--- src/rtl/disp_pkg.sv ---
// Shared definitions for the multiplexed seven-segment display drivers:
// default dark pattern, digit-enable polarity and width helpers.
package disp_pkg;

    localparam logic [7:0]  SEG_OFF_DEF = 8'hFF;
    localparam int unsigned EN_MAX      = 64;

    typedef enum logic {
        EN_POL_HIGH = 1'b0,
        EN_POL_LOW  = 1'b1
    } en_pol_e;

    // Counter width for n states; never below one bit so 1-entry counters stay legal.
    function automatic int unsigned clog2_min1(input int unsigned n);
        int unsigned w;
        w = 0;
        for (int unsigned i = 0; i < 32; i++) begin
            if ((64'd1 << i) < 64'(n)) begin
                w = i + 1;
            end
        end
        return (w == 0) ? 1 : w;
    endfunction

    // One-hot enable for digit idx (or none when on=0), in the requested polarity.
    function automatic logic [EN_MAX-1:0] en_vec(input int unsigned idx,
                                                 input logic        on,
                                                 input en_pol_e     pol);
        logic [EN_MAX-1:0] v;
        v = '0;
        for (int unsigned i = 0; i < EN_MAX; i++) begin
            v[i] = on && (i == idx);
        end
        return (pol == EN_POL_LOW) ? ~v : v;
    endfunction

endpackage

--- src/rtl/disp_pwm.sv ---
// Brightness PWM: free-running counter with period 2^DIM_W-1, restartable per slot,
// compared against the duty code (all-ones = always on, zero = always off).
module disp_pwm
    import disp_pkg::*;
#(
    parameter int unsigned DIM_W = 4
) (
    input  logic             clk,
    input  logic             rst,
    input  logic             clr,
    input  logic [DIM_W-1:0] duty,
    output logic             on
);

    localparam logic [DIM_W-1:0] CNT_LAST = DIM_W'((1 << DIM_W) - 2);

    logic [DIM_W-1:0] pwm_cnt_q;
    logic [DIM_W-1:0] pwm_cnt_d;

    always_comb begin
        pwm_cnt_d = pwm_cnt_q + 1'b1;
        if (clr || (pwm_cnt_q == CNT_LAST)) begin
            pwm_cnt_d = '0;
        end
    end

    always_ff @(posedge clk or negedge rst) begin
        if (!rst) begin
            pwm_cnt_q <= '0;
        end else begin
            pwm_cnt_q <= pwm_cnt_d;
        end
    end

    assign on = (pwm_cnt_q < duty);

endmodule

--- src/rtl/disp_mux_n.sv ---
// N-digit time-multiplexed seven-segment driver with dead time, PWM dimming,
// per-digit blanking and frame-latched inputs.
module disp_mux_n
    import disp_pkg::*;
#(
    parameter int unsigned      NUM_DIGITS = 3,
    parameter int unsigned      SEG_W      = 8,
    parameter int unsigned      SLOT_CYC   = 32768,
    parameter int unsigned      DEAD_CYC   = 16,
    parameter int unsigned      DIM_W      = 4,
    parameter bit               EN_ACT_LOW = 1'b1,
    parameter logic [SEG_W-1:0] SEG_OFF    = SEG_W'(SEG_OFF_DEF)
) (
    input  logic                        clk,
    input  logic                        rst,
    input  logic [NUM_DIGITS*SEG_W-1:0] digits_in,
    input  logic [NUM_DIGITS-1:0]       blank_in,
    input  logic [DIM_W-1:0]            bright,
    output logic [SEG_W-1:0]            sseg,
    output logic [NUM_DIGITS-1:0]       en,
    output logic                        frame_tick
);

    localparam int unsigned SCW = clog2_min1(SLOT_CYC);
    localparam int unsigned DGW = clog2_min1(NUM_DIGITS);

    localparam logic [SCW-1:0] SLOT_LAST  = SCW'(SLOT_CYC - 1);
    localparam logic [SCW-1:0] DEAD_START = SCW'(DEAD_CYC);
    localparam logic [DGW-1:0] DIG_LAST   = DGW'(NUM_DIGITS - 1);
    localparam en_pol_e        EN_POL     = EN_ACT_LOW ? EN_POL_LOW : EN_POL_HIGH;
    localparam logic [NUM_DIGITS-1:0] EN_IDLE = NUM_DIGITS'(en_vec(0, 1'b0, EN_POL));

    logic [SCW-1:0]        slot_q, slot_d;
    logic [DGW-1:0]        dig_q, dig_d;
    logic [SEG_W-1:0]      pat_sh_q [NUM_DIGITS];
    logic [SEG_W-1:0]      pat_sh_d [NUM_DIGITS];
    logic [NUM_DIGITS-1:0] blank_sh_q, blank_sh_d;
    logic [DIM_W-1:0]      bright_sh_q, bright_sh_d;
    logic [SEG_W-1:0]      sseg_q, sseg_d;
    logic [NUM_DIGITS-1:0] en_q, en_d;
    logic                  ft_q, ft_d;

    logic slot_wrap;
    logic frame_start;
    logic pwm_on;
    logic lit;

    disp_pwm #(
        .DIM_W (DIM_W)
    ) u_pwm (
        .clk  (clk),
        .rst  (rst),
        .clr  (slot_wrap),
        .duty (bright_sh_q),
        .on   (pwm_on)
    );

    always_comb begin
        slot_wrap   = (slot_q == SLOT_LAST);
        frame_start = (slot_q == '0) && (dig_q == '0);

        slot_d = slot_wrap ? '0 : slot_q + 1'b1;
        dig_d  = dig_q;
        if (slot_wrap) begin
            dig_d = (dig_q == DIG_LAST) ? '0 : dig_q + 1'b1;
        end

        // Shadows only move at the first cycle of a frame so a half-updated
        // display word never reaches the pads.
        pat_sh_d    = pat_sh_q;
        blank_sh_d  = blank_sh_q;
        bright_sh_d = bright_sh_q;
        if (frame_start) begin
            for (int unsigned i = 0; i < NUM_DIGITS; i++) begin
                pat_sh_d[i] = digits_in[i*SEG_W +: SEG_W];
            end
            blank_sh_d  = blank_in;
            bright_sh_d = bright;
        end

        lit    = (slot_q >= DEAD_START) && !blank_sh_q[dig_q] && pwm_on;
        sseg_d = lit ? pat_sh_q[dig_q] : SEG_OFF;
        en_d   = NUM_DIGITS'(en_vec(32'(dig_q), lit, EN_POL));
        ft_d   = slot_wrap && (dig_q == DIG_LAST);
    end

    always_ff @(posedge clk or negedge rst) begin
        if (!rst) begin
            slot_q      <= '0;
            dig_q       <= '0;
            blank_sh_q  <= '1;
            bright_sh_q <= '0;
            sseg_q      <= SEG_OFF;
            en_q        <= EN_IDLE;
            ft_q        <= 1'b0;
            for (int unsigned i = 0; i < NUM_DIGITS; i++) begin
                pat_sh_q[i] <= SEG_OFF;
            end
        end else begin
            slot_q      <= slot_d;
            dig_q       <= dig_d;
            blank_sh_q  <= blank_sh_d;
            bright_sh_q <= bright_sh_d;
            sseg_q      <= sseg_d;
            en_q        <= en_d;
            ft_q        <= ft_d;
            for (int unsigned i = 0; i < NUM_DIGITS; i++) begin
                pat_sh_q[i] <= pat_sh_d[i];
            end
        end
    end

    assign sseg       = sseg_q;
    assign en         = en_q;
    assign frame_tick = ft_q;

endmodule
--- config.mk ---
export PLATFORM = ihp-sg13g2
export DESIGN_NAME = disp_mux_n
export DESIGN_NICKNAME = d
export VERILOG_FILES = /design/src/rtl/disp_pkg.sv /design/src/rtl/disp_pwm.sv /design/src/rtl/disp_mux_n.sv
export SDC_FILE = /design/constraint.sdc
export NUM_CORES = 1
export LEC_CHECK = 0
export ABC_CLOCK_PERIOD_IN_PS = 2400
export CAP_MARGIN = 20
export CORE_MARGIN = 25
export CORE_UTILIZATION = 55
export DETAILED_ROUTE_END_ITERATION = 10
export DONT_BUFFER_PORTS = 1
export PLACE_DENSITY_LB_ADDON = 0.1
export SLEW_MARGIN = 20
export SYNTH_ARGS = -nofsm -noshare
export SYNTH_HDL_FRONTEND = slang
export SYNTH_SLANG_ARGS = --single-unit
--- constraint.sdc ---
create_clock -name clk -period 2.4 [get_ports clk]
set_input_delay 0.12 -clock clk [delete_from_list [all_inputs] [get_ports clk]]
set_output_delay 0.12 -clock clk [all_outputs]
set_load 0.01 [all_outputs]
# ---- After elaboration in Yosys (flattened, before gate mapping)
# Index checks and enable logic that the tools add are counted.
dict set report word_totals {
  register_bits 64
  input_bits 33
  out_inout_bits 12
  elab_cells 45
}
dict set report classes {
  add_sub_neg 3
  n_lt_le_gt_ge 4
  eq_ne 5
  mux 9
  n_bitwise 2
  reduce_logical 11
}
# cell count
set op_table {}
lappend op_table {{$mux W8} 3}
lappend op_table {{$bmux W8 S2} 1}
lappend op_table {{$add A15 B1 Y15 const B} 1}
lappend op_table {{$eq A15 B15 Y1 const B} 1}
lappend op_table {{$ge A15 B5 Y1 const B} 1}
lappend op_table {{$logic_not A15 Y1} 1}
lappend op_table {{$mux W15} 1}
lappend op_table {{$logic_and A1 B1 Y1} 7}
lappend op_table {{$add A4 B1 Y4 const B} 1}
lappend op_table {{$eq A4 B4 Y1 const B} 1}
lappend op_table {{$lt A4 B4 Y1} 1}
lappend op_table {{$mux W4} 1}
lappend op_table {{$ge A3 B3 Y1 const B} 1}
lappend op_table {{$lt A2 B3 Y1 const B} 1}
lappend op_table {{$not A2 Y3} 1}
lappend op_table {{$not A3 Y3} 1}
lappend op_table {{$add A2 B1 Y2 const B} 1}
lappend op_table {{$bmux W1 S2} 1}
lappend op_table {{$eq A1 B2 Y1 const A} 1}
lappend op_table {{$eq A2 B2 Y1 const A} 1}
lappend op_table {{$eq A2 B2 Y1 const B} 1}
lappend op_table {{$logic_not A2 Y1} 1}
lappend op_table {{$mux W2} 1}
lappend op_table {{$logic_not A1 Y1} 1}
lappend op_table {{2 further kinds} 2}

# ---- Depth between registers and ports, before layout
# Gate-level depths: netlist (run 1).
dict set report logic_depth {
  depth_word 7
  ltp_mapped 6
  depth_no_buf 4
}

# ---- Cells and area by module
# From an unflattened synthesis (run 1), not the netlist that was laid out.
dict set report hier_totals {
  hier_cells 254
  area_unflattened_um2 5234.5
}
# mod n_inst cells_each area_per_inst_um2 seq_area_each_um2
set by_module_without_submodules {}
lappend by_module_without_submodules {disp_mux_n 1 224 4773.7 2939.3}
lappend by_module_without_submodules {disp_pwm 1 30 460.8 196.0}

# ---- Least setup slack after synthesis (run 1)
# No wires, ideal clock.
dict set report synth_path {
  path_kind {reg-to-reg}
  start {reg slot_q[0]}
  end {reg dig_q[1]}
  setup_time_ps 122
  t_arrival_ps 1012
  required_ps 2278
  slack_ps 1266
  stages_incl_launch_ff 7
  path_buffers 2
  synth_period_minus_slack_ps 1134
  cell_sequence {dfrbpq_1 > and4_1 > buf_4 > nand3_1 > buf_4 > nor3_2 > mux2_1}
}
dict set report synth_via {
  elab_chain_len 1
}
# element line
set synth_rtl {}
lappend synth_rtl {{from (decl)} disp_mux_n.sv:33} ;# logic [SCW-1:0] slot_q, slot_d;
lappend synth_rtl {{from (signal assigned)} disp_mux_n.sv:100} ;# slot_q <= slot_d;
lappend synth_rtl {{$eq A15 B15 Y1} disp_mux_n.sv:59} ;# slot_wrap = (slot_q == SLOT_LAST);
lappend synth_rtl {{to (signal assigned)} disp_mux_n.sv:101} ;# dig_q <= dig_d;
lappend synth_rtl {{to (decl)} disp_mux_n.sv:34} ;# logic [DGW-1:0] dig_q, dig_d;
# Every way passes these cells.
# A chain may end at the register's enable or synchronous reset.

# ---- Worst setup path after layout (run 1)
dict set report layout_path {
  start {reg slot_q[4]}
  end {reg pat_sh_q[18] (netlist bit)}
}
dict set report layout_via {
  elab_chain_len 2
}
# element line
set layout_rtl {}
lappend layout_rtl {{$logic_not A15 Y1} disp_mux_n.sv:60} ;# frame_start = (slot_q == '0) && (dig_q == '0);
lappend layout_rtl {{$logic_and A1 B1 Y1} disp_mux_n.sv:60}
lappend layout_rtl {{to (signal, indexed assignment)} disp_mux_n.sv:108} ;# pat_sh_q[i] <= pat_sh_d[i];
lappend layout_rtl {{to (decl)} disp_mux_n.sv:35} ;# logic [SEG_W-1:0] pat_sh_q [NUM_DIGITS];
# Every way passes these cells.

==> results of run 1 <==
==> power breakdown <==
group	total, mW	internal, mW	switching [mW]
clock network	0.776	0.501	0.274
logic	0.0921	0.0552	0.0368
registers	1.46	1.45	0.00978
==> through the flow <==
stage	power, mW	setup slack (ns)	hold WS, ns	cells	util, %
after CTS	2.34	0.584	0.270	311	66.5
after detailed placement	1.52	0.831	0.251	262	56.6
final	2.33	0.869	0.287	321	67.3
after global routing	2.41	0.715	0.247	321	67.3
after global placement	1.51	0.886	0.251	262	56.6
after floorplan	1.51	1.27	0.217	261	-
==> critical path: stages, from the launching register on <==
cell and delay, ns:
dfrbpq_1 0.21, nor4_1 0.18, and3_1 0.16, and3_1 0.25
buf_2 0.19, buf_1 0.22, mux2_1 0.20
==> sequential cells by signal, indices dropped and copies added, names as in the netlist <==
register,count
pat_sh_q,24
slot_q,15
sseg,8
bright_sh_q,4
u_pwm.pwm_cnt_q,4
blank_sh_q,3
en,3
dig_q,2
frame_tick,1
==> kinds of logic after synthesis <==
family                    count (synthesis)  share of synthesized area (%)
AOI/OAI and AO/OA                        25                           4.76
xor gates and xnor gates                 14                           3.84
buffers and inverters                    62                           8.44
DFF                                      64                           59.3
muxes                                    34                           11.7
and+or+nand+nor                          62                           12.0
==> path summary, 6_finish.rpt <==
kind	end	cells after the start	startpoint	slack, ns
min in group asynchronous	dig_q[0]$_DFFE_PN0P_	2	rst	0.45
setup reg to reg	pat_sh_q[18]$_DFFE_PN1P_	6	slot_q[4]$_DFF_PN0_	0.87
hold / removal	bright_sh_q[1]$_DFFE_PN0P_	2	bright[1]	0.29
setup / recovery	pat_sh_q[18]$_DFFE_PN1P_	6	slot_q[4]$_DFF_PN0_	0.87
max in group asynchronous	blank_sh_q[0]$_DFFE_PN1P_	4	rst	1.39
hold reg to reg	slot_q[12]$_DFF_PN0_	1	slot_q[12]$_DFF_PN0_	0.29
==> cells in the final DEF (no fill, tap or decap), types with 2 or more instances in the layout <==
master / count
and4_1: 3
mux2_1: 34
nand2_1: 7
xnor2_1: 9
o21ai_1: 12
nor2b_1: 5
nor3_1: 4
nor4_1: 4
dlygate4sd3_1: 32
nand2b_1: 12
xor2_1: 5
nor2_1: 6
buf_8: 16
buf_1: 20
a22oi_1: 9
and3_1: 14
a21oi_1: 2
inv_1: 51
nand3_1: 2
dfrbpq_1: 64
nand4_1: 2
==> final cells by class <==
| class | instances | share of cell area [%] |
|---|---|---|
| sequential | 64 | 50.6 |
| multi-input combinational | 135 | 27.5 |
| timing repair buffer | 53 | 10.9 |
| clock buffer | 17 | 6.33 |
| inverter | 52 | 4.60 |
==> routing by layer <==
layer	track usage, %	vias up
Metal3	8.79	4
Metal4	0	0
Metal1	-	1022
Metal5	0	-
Metal2	12.9	789
==> out/qor.txt, run 1 <==
Seq/Total Area, Yosys: 59.3%
setup TNS: 0 ns
CP Max Fanout: 8
pins over their fanout limit: 1
unrepaired setup endpoints after global routing: no
Worst EP required: 2.62 ns
DR WL Metal3: 3.94 mm
Crit. End Element: register
fillers: 421
top post-synthesis cells by count: dfrbpq_1, inv_1, mux2_1, and3_1
design area: 6190 um2
final WL: 8.02 mm
ANT cells: 0
Reg clk slew, reported paths: 0.03 ns
area leader, netlist: dfrbpq_1
worst-case clock buffer depth: 2
first-pass GRT wire length: 12.5 mm
Final Hold Violating Endpoints: 0
DP Area: 5210 um2
I/O pins: 45
Main synth FF type: dfrbpq_1
CP Launch Type: register
Root Driver: buf_4
Syn Std Cell Area: 5290 um2
syn avg cell area: 20.3 um2
top cell type's share of synthesized area: 59.3%
status: finished with violations
share of layout cells above drive strength 1: 6.85%
leakage power: 234 nW
via count of the first global-routing pass: 2013
Post-CTS Setup Bufs: 0
GRT overflow: 0
synthesis-stage register bit count: 64
Final Skew: 0.00305 ns
routed wl Metal4: 20 um
H-tree Lvls: 4
CTS tree: done
final RePlAce weighted congestion: 0.492
worst min-delay path class: in -> reg
FMAX: 0.653 GHz
synthesized instance count: 261
gr usage total: 5.31%
CTS Sinks: 64
CP Class: reg -> reg
Multi-input gate area: 1710 um2
Post-DP HPWL: 5.50 mm
max_slew headroom: 88.4%
Initial Util: 57.4%
distinct cell type count after synthesis: 28
most numerous cell in the Yosys netlist: dfrbpq_1
highest routed metal layer: Metal4
CTS Buf Count: 17
tap cells: 0
Vias: 1815
# port buffers: 0
Layout area overhead: 17.2%
Chip Height: 148 um
largest net degree at the start of global routing: 65
# DRC: 0
Final period util: 63.8%
Synthesized Nets: 294
Worst Tran Pin Value: 0.291 ns
maximum VDD drop: 0.00483 V
Metal2 Wirelength: 4.05 mm
hold buffers post-CTS: 32
clock latency on the worst-skew pair: 0.33 ns
initial antenna violation count: 0
CTS-repair resized insts: 0
WP data arrival: 1.75 ns
crit path time final: 1.53 ns
Max Slew Vio Count: 0
die area: 21900 um2
nets@finish: 356
power density over the cells: 376 nW/um2
register area: 3140 um2
Pre-antenna DRT Iters: 4
per-cell routed wire length: 25.0 um
Final ANT Viol Nets: 0
DRT iter0 DRCs: 78
max-cap violation count: 0
Setup Viol. Count Final: 0
DR vias/cell: 5.65
Die X: 148 um
row count: 25
Synth area leaders: dfrbpq_1, mux2_1, inv_1
failing checks: max-fanout violations
core area: 9210 um2
Yosys Warn Count: 1
(Power assumes the default switching activity.)
==> inputs of run 2 (changes only) <==
--- a/config.mk
+++ b/config.mk
@@ -5,7 +5,8 @@
 export SDC_FILE = /design/constraint.sdc
 export NUM_CORES = 1
 export LEC_CHECK = 0
-export ABC_CLOCK_PERIOD_IN_PS = 2400
+export ABC_AREA = 1
+export ABC_CLOCK_PERIOD_IN_PS = 1550
 export CAP_MARGIN = 20
 export CORE_MARGIN = 25
 export CORE_UTILIZATION = 55
==> constraint.sdc (replaced) <==
create_clock -name clk -period 1.55 [get_ports clk]
set_input_delay 0.0775 -clock clk [delete_from_list [all_inputs] [get_ports clk]]
set_output_delay 0.0775 -clock clk [all_outputs]
set_load 0.01 [all_outputs]
==> out/qor.txt, run 2 <==
status: finished with violations
failing checks: max-fanout violations
worst min-delay path class: in -> reg
Final Non-Filler Cells: 328
# DRC: 0
CTS Buf Count: 17
distinct cell type count after synthesis: 22
Post-DP HPWL: 5.33 mm
crit path time final: 1.45 ns
commonest cells after routing, fill and taps aside: dfrbpq_1, nor2_1, nand2_1, dlygate4sd3_1, inv_1
syn avg cell area: 18.2 um2
# port buffers: 0
FMAX: 0.688 GHz
Main synth FF type: dfrbpq_1
final setup margin: 0.0973 ns
leakage power: 209 nW
CTS-repair resized insts: 0
I/O pins: 45
H-tree Lvls: 4
WP data arrival: 1.65 ns
most common cell after layout, fill and taps aside: dfrbpq_1
max_slew headroom: 89.6%
Setup Viol. Count Final: 0
Final ANT Viol Nets: 0
DRT iter0 DRCs: 128
Worst EP required: 1.75 ns
core area: 8490 um2
initial antenna violation count: 0
Synthesized Nets: 302
Initial Util: 57.7%
Final Skew: 0.00266 ns
Chip Height: 144 um
die area: 20800 um2
final WL: 7.90 mm
largest net degree at the start of global routing: 65
max-cap violation count: 0
Final period util: 93.7%
Root Driver: buf_4
first-pass GRT wire length: 12.1 mm
design area: 5930 um2
per-cell routed wire length: 24.1 um
Layout area overhead: 21.0%
max FFs per register: 24
Synth area leaders: dfrbpq_1, nor2_1, nand2_1
CP Class: reg -> reg
area leader, netlist: dfrbpq_1
Crit. End Element: register
clock latency on the worst-skew pair: 0.32 ns
CTS tree: done
share of layout cells above drive strength 1: 8.23%
CTS Sinks: 64
final RePlAce weighted congestion: 0.468
synthesis-stage register bit count: 64
Vias: 1882
Pwr Total: 3.57 mW
most numerous cell in the Yosys netlist: dfrbpq_1
CP Launch Type: register
Syn Std Cell Area: 4900 um2
via count of the first global-routing pass: 1935
DR vias/cell: 5.74
worst-case clock buffer depth: 2
pins over their fanout limit: 2
DP Area: 4950 um2
power density over the cells: 603 nW/um2
maximum VDD drop: 0.00461 V
Seq/Total Area, Yosys: 64.0%
ANT cells: 0
Yosys Warn Count: 1
top post-synthesis cells by count: dfrbpq_1, nor2_1, nand2_1, inv_1, o21ai_1
CP Max Fanout: 8
Final Hold Violating Endpoints: 0
top cell type's share of synthesized area: 64.0%
nets@finish: 363
Die X: 144 um
Place WS: 0.144 ns
largest reg by FF count: pat_sh_q
Worst Tran Pin Value: 0.261 ns
Reg clk slew, reported paths: 0.03 ns
GRT overflow: 0
row count: 24
gr usage total: 5.28%
synthesized instance count: 269
Min Hold Slack: 0.191 ns
Pre-antenna DRT Iters: 4
tap cells: 0
Max Slew Vio Count: 0
dpl cells: 277
[run 2: worst max-delay path, cell delays in order (launching register included)]
cell and delay, ns:
dfrbpq_1 0.21, nor4_1 0.16, nand2_1 0.08, nor4_1 0.22, nand3_1 0.14, buf_1 0.18, buf_1 0.17, nand2_1 0.09
o21ai_1 0.07
[run 2: power by group]
group          total [mW]  switching (mW)  internal, mW
Sequential           2.26          0.0150          2.24
Combinational       0.121          0.0535        0.0676
Clock                1.19           0.417         0.775
[run 2: per-stage QoR]
step / setup TNS, ns / utilization, %
3_5_place_dp: 0 / 58.3
3_3_place_gp: 0 / 58.3
6_report: 0 / 69.8
2_1_floorplan: 0 / -
4_1_cts: 0 / 68.9
5_1_grt: -0.0486 / 69.8
[run 2: area by class of cell]
type	instances	area [um2]
inverter	29	158
multi-input combinational	166	1530
sequential	64	3140
clock buffer	17	392
timing repair buffer	52	713
fill	362	2560
[run 2: final timing paths]
| kind | startpoint | endpoint | slack [ns] | cells past startpoint |
|---|---|---|---|---|
| setup / recovery | slot_q[5]$_DFF_PN0_ | pat_sh_q[11]$_DFFE_PN1P_ | 0.1 | 8 |
| hold / removal | blank_in[2] | blank_sh_q[2]$_DFFE_PN1P_ | 0.19 | 2 |
| setup reg to reg | slot_q[5]$_DFF_PN0_ | pat_sh_q[11]$_DFFE_PN1P_ | 0.1 | 8 |
| hold reg to reg | slot_q[0]$_DFF_PN0_ | slot_q[0]$_DFF_PN0_ | 0.28 | 1 |
| max in group asynchronous | rst | slot_q[0]$_DFF_PN0_ | 1.05 | 2 |
| min in group asynchronous | rst | pat_sh_q[12]$_DFFE_PN1P_ | 0.44 | 2 |
[run 2: timing repair]
action | CTS | global route
setup endpoints to repair | 0 | 3
setup buffers | 0 | 1
endpoints found under the hold margin | 95 | 64
hold buffers | 31 | 2
[run 2: logic make-up after synthesis]
group                     after synthesis  synth area share [%]
buffers and inverters                  39                  4.74
DFF                                    64                  64.0
AOI/OAI and AO/OA                      33                  6.19
muxes                                   4                  1.48
xor gates and xnor gates                9                  2.67
and+or+nand+nor                       120                  20.9
[run 2: layer usage]
metal / track usage (%) / wire [um] / vias to the layer above
Metal1: - / - / 1054
Metal2: 13.4 / 4360 / 815
Metal3: 8.32 / 3440 / 13
Metal4: 0 / 102 / 0
Metal5: 0 / 0 / -
==> inputs of run 3 (changes only) <==
--- a/config.mk
+++ b/config.mk
@@ -12,7 +12,7 @@
 export CORE_UTILIZATION = 55
 export DETAILED_ROUTE_END_ITERATION = 10
 export DONT_BUFFER_PORTS = 1
-export PLACE_DENSITY_LB_ADDON = 0.1
+export PLACE_DENSITY_LB_ADDON = 0.12
 export SLEW_MARGIN = 20
 export SYNTH_ARGS = -nofsm -noshare
 export SYNTH_HDL_FRONTEND = slang
==> out/qor.txt, run 3 (synthesis results as in run 2) <==
Sw Pwr: 0.494 mW
I/O pins: 45
Worst setup startpoint: slot_q[3]$_DFF_PN0_
max FFs per register: 24
CTS Sinks: 64
FF-to-FF End: dig_q[0]$_DFFE_PN0P_
# DRC: 0
row count: 24
worst min-delay path class: in -> reg
initial antenna violation count: 0
Layout area overhead: 21.2%
pins over their fanout limit: 2
power density over the cells: 604 nW/um2
Final ANT Viol Nets: 0
most common cell after layout, fill and taps aside: dfrbpq_1
ANT cells: 0
DRT iter0 DRCs: 109
worst-case clock buffer depth: 2
commonest cells after routing, fill and taps aside: dfrbpq_1, nor2_1, nand2_1, dlygate4sd3_1, inv_1
nets@finish: 362
tap cells: 0
Setup Viol. Count Final: 0
Min Hold Slack: 0.185 ns
CP Cell Sequence: inv_1 -> nor3_2 -> nand4_1 -> nor3_2 -> nand4_1 -> buf_4 -> nor2_2 -> nand3_1 -> nand2_1 -> nand2_1
CTS Buf Count: 17
fillers: 371
max_slew headroom: 91.0%
Root Driver: buf_4
final RePlAce weighted congestion: 0.466
Comb pwr share: 3.4%
R2R setup slack: 0.14 ns
per-cell routed wire length: 24.7 um
gr usage total: 5.49%
core area: 8490 um2
CTS tree: done
Worst EP required: 1.76 ns
Int Pwr: 3.09 mW
share of layout cells above drive strength 1: 8.87%
Pwr Total: 3.58 mW
Reg clk slew, reported paths: 0.03 ns
Crit. End Element: register
Die X: 144 um
Critical R2R Launch: slot_q[3]$_DFF_PN0_
Max Slew Vio Count: 0
max-cap violation count: 0
part of the power in registers: 63.1%
# port buffers: 0
DR vias/cell: 5.97
Post-DP HPWL: 5.64 mm
Initial Util: 57.7%
Chip Height: 144 um
largest net degree at the start of global routing: 65
via count of the first global-routing pass: 1982
final setup margin: 0.141 ns
first-pass GRT wire length: 12.7 mm
failing checks: max-fanout violations
CP Class: reg -> reg
largest reg by FF count: pat_sh_q
Final Hold Violating Endpoints: 0
clock share of power: 33.5%
clock latency on the worst-skew pair: 0.33 ns
crit path capture: dig_q[0]$_DFFE_PN0P_
slowest cell delay on critical path: 0.22 ns
maximum VDD drop: 0.00321 V
crit path time final: 1.41 ns
CP Max Fanout: 3
die area: 20800 um2
Worst Tran Pin Value: 0.225 ns
R2R depth: 10
FMAX: 0.710 GHz
slowest library cell on the worst path: nand4_1
Final period util: 90.9%
CP Launch Type: register
Net Sw Frac: 13.8%
final WL: 8.09 mm
H-tree Lvls: 4
status: finished with violations
GRT overflow: 0
WP data arrival: 1.62 ns
Pre-antenna DRT Iters: 4
Final Skew: 0.00460 ns
leakage power: 206 nW
Place WS: 0.107 ns
Vias: 1953
## run 3: cell types whose count changed in the layout (fill, tap and decap cells not counted), sizes merged
cell  delta
buf      -1
## run 3: metal layers
layer | track usage (%) | up-vias | routed length [um]
Metal5 | 0 | - | 27
Metal4 | 0 | 9 | 79
Metal3 | 8.27 | 25 | 3430
Metal2 | 14.4 | 871 | 4560
Metal1 | - | 1048 | -
## run 3: how the worst min path moves through the flow
stage / from / to / slack (ns) / cells past startpoint
2_1_floorplan: blank_in[0] / blank_sh_q[0]$_DFFE_PN1P_ / 0.16 / 1
3_3_place_gp: digits_in[19] / pat_sh_q[3]$_DFFE_PN1P_ / 0.16 / 1
6_report: digits_in[10] / pat_sh_q[10]$_DFFE_PN1P_ / 0.19 / 2
3_5_place_dp: digits_in[13] / pat_sh_q[13]$_DFFE_PN1P_ / 0.16 / 1
4_1_cts: rst / pat_sh_q[12]$_DFFE_PN1P_ / -0.14 / 0
5_1_grt: blank_in[2] / blank_sh_q[2]$_DFFE_PN1P_ / 0.17 / 2
## run 3: timing repair
| item | in CTS | in global routing |
|---|---|---|
| setup buffers | 0 | 1 |
| hold buffers | 31 | 2 |
| gates resized for setup | 0 | 1 |
| setup endpoints to repair | 0 | 23 |
| hold endpoints to repair | 95 | 64 |
## run 3: power by group through the flow
stage	logic (mW)	registers, mW	clock network (mW)
after floorplan	0.0345	2.28	0
final	0.120	2.26	1.20
after detailed placement	0.0434	2.28	0
after global placement	0.0426	2.28	0
after CTS	0.0937	2.26	1.22
after global routing	0.132	2.26	1.29
## run 3: layout make-up
type	instances	area [um2]	area share, %
multi-input cells	166	1540	26.0
repair buffers	51	708	11.9
clock buffers	17	392	6.61
inverters	29	158	2.66
flip-flops and latches	64	3140	52.8
## run 3: worst max-delay path, delay by kind of cell (launching register included)
kind                   cells  cell delay (ns)
buffers and inverters      2             0.18
flip-flops                 1             0.21
AND/OR/NAND/NOR            8             0.89
## run 3: per-stage QoR
step	setup TNS (ns)	utilization, %	instances	cell area [um2]
finish	0	69.9	327	5930
global route	-0.00434	69.9	327	5930
CTS	0	68.8	324	5850
detailed placement	0	58.3	276	4950
global placement	0	58.3	276	4950
floorplan	0	-	269	4900
